[config.mk]
export PLATFORM = ihp-sg13g2
export DESIGN_NAME = shift_seq
export DESIGN_NICKNAME = d
export VERILOG_FILES = /design/src/rtl/shift_seq.sv
export SDC_FILE = /design/constraint.sdc
export NUM_CORES = 1
export LEC_CHECK = 0
export BUFFER_PORTS_ARGS = -buffer_cell sg13g2_buf_4
export CAP_MARGIN = 5
export CORE_ASPECT_RATIO = 0.75
export CORE_MARGIN = 25
export CORE_UTILIZATION = 59
export CTS_CLUSTER_SIZE = 7
export DETAILED_ROUTE_END_ITERATION = 12
export PLACE_DENSITY_LB_ADDON = 0.15
export SYNTH_ARGS = -nofsm -noshare
export SYNTH_HDL_FRONTEND = slang
export SYNTH_SLANG_ARGS = --single-unit
[constraint.sdc]
create_clock -name clk -period 3 [get_ports clk]
set_input_delay 0.6 -clock clk [delete_from_list [all_inputs] [get_ports clk]]
set_output_delay 0.6 -clock clk [all_outputs]
set_load 0.03 [all_outputs]
[src/rtl/shift_seq.sv]
// Multi-cycle barrel-shifter replacement: shifts a 32-bit operand one bit per clock
// with carry-out, using a three-state valid/ready handshake on both sides.
module shift_seq (
  input  logic        clk,
  input  logic        reset,
  input  logic        flush,
  input  logic        in_valid,
  output logic        in_ready,
  input  logic [31:0] a,
  input  logic [7:0]  amt,
  input  logic [1:0]  typ,
  input  logic        carry_in,
  output logic [31:0] y,
  output logic        carry_out,
  output logic        out_valid,
  input  logic        out_ready
);

  typedef enum logic [1:0] {IDLE, SHIFT, DONE} state_t;

  state_t      state;
  logic [1:0]  typ_q;
  logic [5:0]  cnt;
  logic [5:0]  n;

  // Step count: 33 shifts clear LSL/LSR completely, ASR saturates at 32, ROR wraps.
  always_comb begin
    n = 6'd0;
    case (typ)
      2'b10:   n = (amt >= 8'd32) ? 6'd32 : amt[5:0];
      2'b11:   n = {1'b0, amt[4:0]};
      default: n = (amt >= 8'd33) ? 6'd33 : amt[5:0];
    endcase
  end

  assign in_ready  = (state == IDLE);
  assign out_valid = (state == DONE);

  always_ff @(posedge clk) begin
    if (reset) begin
      state     <= IDLE;
      y         <= 32'd0;
      carry_out <= 1'b0;
      cnt       <= 6'd0;
      typ_q     <= 2'b00;
    end else if (flush) begin
      state <= IDLE;
    end else begin
      case (state)
        IDLE: begin
          if (in_valid) begin
            typ_q <= typ;
            cnt   <= n;
            if (n == 6'd0) begin
              state <= DONE;
              if (typ != 2'b11) begin
                y         <= a;
                carry_out <= carry_in;
              end else if (amt == 8'd0) begin
                // RRX: rotate right by one through the carry flag
                y         <= {carry_in, a[31:1]};
                carry_out <= a[0];
              end else begin
                y         <= a;
                carry_out <= a[31];
              end
            end else begin
              y     <= a;
              state <= SHIFT;
            end
          end
        end
        SHIFT: begin
          case (typ_q)
            2'b00: begin
              carry_out <= y[31];
              y         <= {y[30:0], 1'b0};
            end
            2'b01: begin
              carry_out <= y[0];
              y         <= {1'b0, y[31:1]};
            end
            2'b10: begin
              carry_out <= y[0];
              y         <= {y[31], y[31:1]};
            end
            default: begin
              carry_out <= y[0];
              y         <= {y[0], y[31:1]};
            end
          endcase
          cnt <= cnt - 6'd1;
          if (cnt == 6'd1) state <= DONE;
        end
        DONE: begin
          if (out_ready) state <= IDLE;
        end
        default: state <= IDLE;
      endcase
    end
  end

endmodule

==> results by group, run 1 <==
Outcome
  – Status: completed

Setup path
  – CP startpoint: amt[3]
  – CP arrival: about 2 ns
  – Crit start category: input port
  – Crit path kind: input port to flip-flop
  – CP endpoint kind: flip-flop
  – CP Max Fanout: 8
  – Req. time, crit path: 3.12 ns
  – Worst r2r src: state[0]

Synthesis
  – Top cell type's share of synthesized area: 0.4055
  – Cell Area, Synth: ~5200 um2
  – Synth Instances: roughly 320
  – Synth cell count leaders: nand2_1, mux2_1, dfrbpq_1
  – Cell taking the most area after synthesis: dfrbpq_1
  – Top-count cell post-synth: nand2_1
  – Distinct cell type count after synthesis: 27
  – Mean Syn Cell Area: approximately 16 um2
  – Synth Register Bits: between 40 and 50
  – Post-synthesis sequential area ratio: 0.4055
  – Largest cells by area after synthesis: dfrbpq_1, mux2_1, nand2_1, a22oi_1, a21oi_1
  – Warnings, synthesis: 1
  – Main synth FF type: dfrbpq_1

Timing
  – Max-fanout violation count: 0
  – Setup Viol. Count Final: 0
  – Setup ws final: about 1.1 ns
  – FMAX: about 530 MHz
  – Fin crit share: 0.6248
  – Worst-Margin Slew: about 0.37 ns
  – Final Max Slew Viols: 0
  – RSZ-0062 raised after global routing: false
  – Final hold violation count: 0
  – Clock skew: 0.007907 ns
  – Relative slew slack: 0.8514
  – Final TNS setup: 0 ns
  – Minimum clock period: between 1.5 and 2 ns

Clocking
  – TritonCTS Sinks: 43
  – Root Buffer: buf_4
  – Worst skew pair latency: 0.23 ns
  – TritonCTS Buffers: 9
  – Clk slew on worst S/H paths: 0.05 ns
  – Clock Path Buffers: 2
  – CTS tree: done
  – Post-CTS resize count: 0
  – Cts hold-fix bufs: 0
  – Setup Fix Bufs, Post-CTS: 0
  – H-tree depth: 3

GRT
  – Vias in the first global route: around 2800
  – Pin count of the biggest net entering global routing: 9
  – Tot GR Track Use: 0.07952
  – Grt ovf: 0
  – First-pass GRT wire length: 18540 um
  – Initial antenna violation count: 0

Floorplanning
  – # rows: 21
  – Core ar.: roughly 8500 um2
  – N_taps: 0
  – Initial Util: 0.6088
  – # IOs: between 80 and 90
  – Die ar.: ~21000 um2
  – Die Y: approximately 130 um
  – Die W: ~160 um

Worst hold path
  – Hold crit path type: flip-flop to flip-flop
  – Hold_sp: cnt[5]

Layout
  – Area Growth Syn to Fin: 30.97%
  – Area occupied by multi-input gates: 2836 um2
  – Register area: 2107 um2
  – Ant diodes: 0
  – Total Nets Final: 505
  – Layout cell share with drive strength beyond 1: 0.2087
  – Fillers: between 300 and 400

Place
  – Dpl ws: slightly below 0.9 ns
  – Placer Congestion: around 0.53
  – DP HPWL: slightly above 10000 um
  – PortBufs: 82

Drt
  – Via count: between 2000 and 3000
  – Mean number of vias per cell: a little under 6
  – Drt initial violations: approximately 210
  – Final WL: approximately 12000 um
  – Wire length per cell: roughly 26 um
  – DRT Pass-1 Iters: 4
  – Antenna-violating nets left: 0
  – Drt drc: 0

Pwr
  – Cell Pwr Density: between 150 and 200 nW/um2
  – Peak supply drop: around 0.0021 V
  – Leakage power: around 160 nW

Run
  – Max Cap Viol: 0
-- final timing paths --
check	slack [ns]	endpoint	depth (start not counted)
max	1.13	y[24]	8
min	0.33	cnt[5]	2
max reg2reg	1.36	y[24]	7
min reg2reg	0.33	cnt[5]	2
-- routing by layer --
| metal | share of wire | vias up | GRT usage | wire (um) |
|---|---|---|---|---|
| Metal5 | 0.00075 | - | 0 | 9 |
| Metal4 | 0.031 | 3 | 0.001937 | 371 |
| Metal3 | 0.45 | 69 | 0.1320 | 5432 |
| Metal2 | 0.52 | 1173 | 0.1896 | 6252 |
| Metal1 | - | 1416 | - | - |
-- per-stage QoR --
step	hold WS (ns)	cells	power [mW]	area, um2	utilization
detailed placement	0.3165	446	1.060	6648	0.7789
floorplan	0.2908	358	0.9638	5501	-
CTS	0.3292	460	1.302	6806	0.7974
global placement	0.3199	446	1.053	6648	0.7789
global route	0.3640	460	1.345	6806	0.7974
finish	0.3312	460	1.302	6806	0.7974
-- state kept, by name (all words and copies together), names as in the netlist --
| register | cells |
|---|---|
| y | 32 |
| cnt | 6 |
| state | 2 |
| typ_q | 2 |
| carry_out | 1 |
-- layout by cell type, fill, tap and decap left out, types with 2 or more instances in the layout --
| cell | count |
|---|---|
| buf_4 | 91 |
| nand2_1 | 68 |
| mux2_1 | 63 |
| dfrbpq_1 | 43 |
| tiehi | 43 |
| a22oi_1 | 36 |
| buf_1 | 25 |
| nor2_1 | 16 |
| o21ai_1 | 14 |
| a21oi_1 | 14 |
| inv_1 | 9 |
| nor3_1 | 7 |
| and2_1 | 6 |
| a21o_1 | 5 |
| nand2b_1 | 4 |
| nor2b_1 | 3 |
| or4_1 | 3 |
| mux2_2 | 2 |
-- critical path, stage by stage --
cell and delay (ns):
buf_4 0.06, or4_2 0.27, nor4_2 0.28, buf_1 0.23, buf_1 0.23, mux2_1 0.21
nand2_1 0.05, nand2_1 0.06
-- area by class of cell --
cell class	count	area share
clock buffers	9	0.01919
repair buffers	107	0.2015
clock inverters	5	0.003999
flip-flops and latches	43	0.3095
inverters	4	0.003199
multi-input cells	249	0.4167
tie cells	43	0.04585
-- power breakdown --
part | switching (mW) | internal, mW
combinational | 0.109 | 0.111
clock | 0.133 | 0.115
sequential | 0.0222 | 0.811
total | 0.264 | 1.04
-- cells by family (layout without fill, tap and decap cells) --
kind of cell	count (synthesis)	count (layout)	synth area share
simple gates	114	114	0.1788
compound gates	70	70	0.1391
mux	65	65	0.2277
flops	43	43	0.4055
buf+inv	23	125	0.04750
other cells	1	43	0.001397
No activity file was read; power rests on OpenSTA's default activity.
==> inputs of run 2 (changes only) <==
--- a/config.mk
+++ b/config.mk
@@ -5,11 +5,12 @@
 export SDC_FILE = /design/constraint.sdc
 export NUM_CORES = 1
 export LEC_CHECK = 0
+export ABC_AREA = 1
 export BUFFER_PORTS_ARGS = -buffer_cell sg13g2_buf_4
 export CAP_MARGIN = 5
 export CORE_ASPECT_RATIO = 0.75
 export CORE_MARGIN = 25
-export CORE_UTILIZATION = 59
+export CORE_UTILIZATION = 50
 export CTS_CLUSTER_SIZE = 7
 export DETAILED_ROUTE_END_ITERATION = 12
 export PLACE_DENSITY_LB_ADDON = 0.15
==> constraint.sdc (replaced) <==
create_clock -name clk -period 1.6 [get_ports clk]
set_input_delay 0.32 -clock clk [delete_from_list [all_inputs] [get_ports clk]]
set_output_delay 0.32 -clock clk [all_outputs]
set_load 0.03 [all_outputs]
==> run 2 against run 1 <==
  * Clock power increased by 95%
  * Critical path depth decreased by 1
  * Routed wire length increased by 16%
  * Largest cell class unchanged
==> results by group, run 2 <==
Outcome
  – Status: completed

Pwr
  – Peak supply drop: 0.003566 V (+67%)
  – Share of total power in the clock network: 0.181 (-0.010)
  – Cell Pwr Density: 369.8 nW/um2 (+93%)
  – Leakage power: 245.1 nW (+54%)
  – Int Power: 2.038 mW (+96%)
  – Combinational power share: 0.221 (+0.052)
  – Sequential share of power: 0.599 (-0.041)
  – Switching share of power: 0.2388 (+0.03611)
  – Sw power: 0.6394 mW (+140%)
  – Tot Pwr: 2.677 mW (+110%)

Layout
  – Ant diodes: 0 (unchanged)
  – Max FFs per register: 32 (unchanged)
  – Fin util: 0.6913 (-0.1061)
  – Most frequent cells in the layout: buf_4, a21oi_1, o21ai_1
  – Total Nets Final: 599 (+19%)
  – Most flops, register: y
  – Area Growth Syn to Fin: 31.15%
  – Layout cell share with drive strength beyond 1: 0.1986 (-0.01014)
  – Most common cell after layout, fill and taps aside: buf_4
  – Post-route insts no fill: 554 (+20%)
  – Largest registers: y (32), cnt (6)

Clocking
  – TritonCTS Buffers: 9 (unchanged)
  – H-tree depth: 3 (unchanged)
  – Clock Path Buffers: 2 (unchanged)
  – Cts hold-fix bufs: 0 (unchanged)
  – Worst skew pair latency: 0.24 ns (about the same)
  – CTS tree: done
  – Root Buffer: buf_4
  – Setup Fix Bufs, Post-CTS: 0 (unchanged)
  – Clk slew on worst S/H paths: 0.05 ns (about the same)
  – TritonCTS Sinks: 43 (unchanged)
  – Post-CTS resize count: 0 (unchanged)

Drt
  – Final WL: 13990 um (+16%)
  – Metal3 wire len: 6462 um (+19%)
  – Via count: 3240 (+22%)
  – Wire length per cell: 25.26 um (-3.7%)
  – WL Metal4: 360 um (-3.0%)
  – Metal2 WL: 7169 um (+15%)
  – Drt drc: 0 (unchanged)
  – DRT Pass-1 Iters: 4 (unchanged)
  – Drt initial violations: 239 (+13%)
  – Antenna-violating nets left: 0 (unchanged)
  – DR top layer: Metal4
  – Mean number of vias per cell: 5.848 (+1.1%)

Place
  – Placer Congestion: 0.5150 (-3.6%)
  – PortBufs: 82 (unchanged)
  – Placed instance count: 540 (+21%)
  – DP HPWL: 11360 um (+13%)

Timing
  – Final Max Slew Viols: 0 (unchanged)
  – Minimum clock period: roughly 1.3 ns
  – Setup Viol. Count Final: 0 (unchanged)
  – Worst-Margin Slew: 0.2157 ns (-0.1570 ns)
  – Max-fanout violation count: 0 (unchanged)
  – Relative slew slack: 0.9140 (+0.06260)
  – Clock skew: 0.007069 ns (-0.0008375 ns)
  – FMAX: roughly 760 MHz
  – Final hold violation count: 0 (unchanged)
  – RSZ-0062 raised after global routing: false
  – Hold WS: 0.2353 ns (-0.09591 ns)
  – Final TNS setup: 0 ns (unchanged)
  – Fin crit share: 0.8246

Floorplanning
  – Die ar.: 24160 um2 (+16%)
  – Initial Util: 0.5271 (-0.08173)
  – N_taps: 0 (unchanged)
  – # rows: 23 (+9.5%)
  – Core ar.: 10470 um2 (+23%)
  – # IOs: 83 (unchanged)
  – Die W: 171.3 um (+8.2%)
  – Die Y: 141.0 um (+7.4%)

Synthesis
  – Cell taking the most area after synthesis: dfrbpq_1
  – Synth cell count leaders: a21oi_1, o21ai_1, dfrbpq_1
  – Main synth FF type: dfrbpq_1
  – Top cell type's share of synthesized area: 0.3815 (-0.02395)
  – Largest cells by area after synthesis: dfrbpq_1, a21oi_1, o21ai_1, mux2_1, nand2_1
  – Mean Syn Cell Area: 13.91 um2 (-15%)
  – Warnings, synthesis: 1 (unchanged)
  – Post-synthesis sequential area ratio: 0.3815 (-0.02395)
  – Cell Area, Synth: 5521 um2 (+6.2%)
  – Synth Register Bits: 43 (unchanged)
  – Top-count cell post-synth: a21oi_1
  – Synth Instances: 397 (+26%)
  – Distinct cell type count after synthesis: 25 (-7.4%)

Setup path
  – Cell type of the slowest stage on the worst timing path: buf_1
  – CP endpoint kind: flip-flop
  – Cell breakdown of the critical path: inv_1 > nor2_1 > buf_1 > buf_1 > buf_1 > a21oi_1 > a21oi_1
  – CP max stage delay: 0.22 ns (-0.06 ns)
  – CP arrival: 1.42 ns (-0.57 ns)
  – CP Max Fanout: 8 (unchanged)
  – Crit start category: flip-flop
  – Crit path kind: flip-flop to flip-flop
  – Req. time, crit path: 1.70 ns (-1.42 ns)
  – Top cell by count, worst path: buf_1
  – Reg-to-reg slack, setup: 0.28 ns (-1.08 ns)

GRT
  – Tot GR Track Use: 0.07840 (-0.001121)
  – Vias in the first global route: 3262 (+16%)
  – Grt ovf: 0 (unchanged)
  – First-pass GRT wire length: 21510 um (+16%)
  – Initial antenna violation count: 0 (unchanged)
  – Pin count of the biggest net entering global routing: 9 (unchanged)

Run
  – Max Cap Viol: 0 (unchanged)

Worst hold path
  – Hold crit path type: input port to flip-flop
## run 2: power by group through the flow
| stage | logic (mW) | registers [mW] | clock network [mW] |
|---|---|---|---|
| final | 0.591 | 1.60 | 0.484 |
| after floorplan | 0.301 | 1.66 | 0 |
| after detailed placement | 0.585 | 1.62 | 0 |
| after global routing | 0.642 | 1.61 | 0.544 |
| after CTS | 0.589 | 1.60 | 0.498 |
| after global placement | 0.572 | 1.62 | 0 |
## run 2: through the flow
step,instance area (um2),setup WS [ns]
2_1_floorplan,5826,0.4589
3_3_place_gp,7083,0.1597
3_5_place_dp,7083,0.08200
4_1_cts,7241,0.3079
5_1_grt,7241,0.1829
6_report,7241,0.2806
## run 2: worst paths after layout
check / depth (start not counted) / endpoint / startpoint
max: 7 / y[10] / state[0]
min: 2 / cnt[4] / reset
max reg2reg: 7 / y[10] / state[0]
min reg2reg: 2 / cnt[3] / cnt[3]
## run 2: layer usage
layer / up-vias / global-route usage
Metal1: 1678 / -
Metal2: 1473 / 0.1954
Metal3: 89 / 0.1258
Metal4: 0 / 0
Metal5: - / 0
## run 2: cell families after synthesis
logic type             synth area share
flip-flops                       0.3815
AO/OA/AOI/OAI                    0.3250
other                          0.001315
multiplexers                    0.09530
AND/OR/NAND/NOR                  0.1025
buffers and inverters           0.09432
## run 2: cell type report
type	instances	area (um2)
clock inverter	5	27.22
tie	43	312.1
multi-input combinational	284	2887
timing repair buffer	131	1559
clock buffer	9	130.6
inverter	39	219.5
sequential	43	2107
fill	542	3233
## run 2: worst max-delay path, delay by kind of cell (launching register included)
family	cells	cell delay, ns
buf+inv	4	0.64
compound gates	2	0.24
flops	1	0.21
simple gates	1	0.09
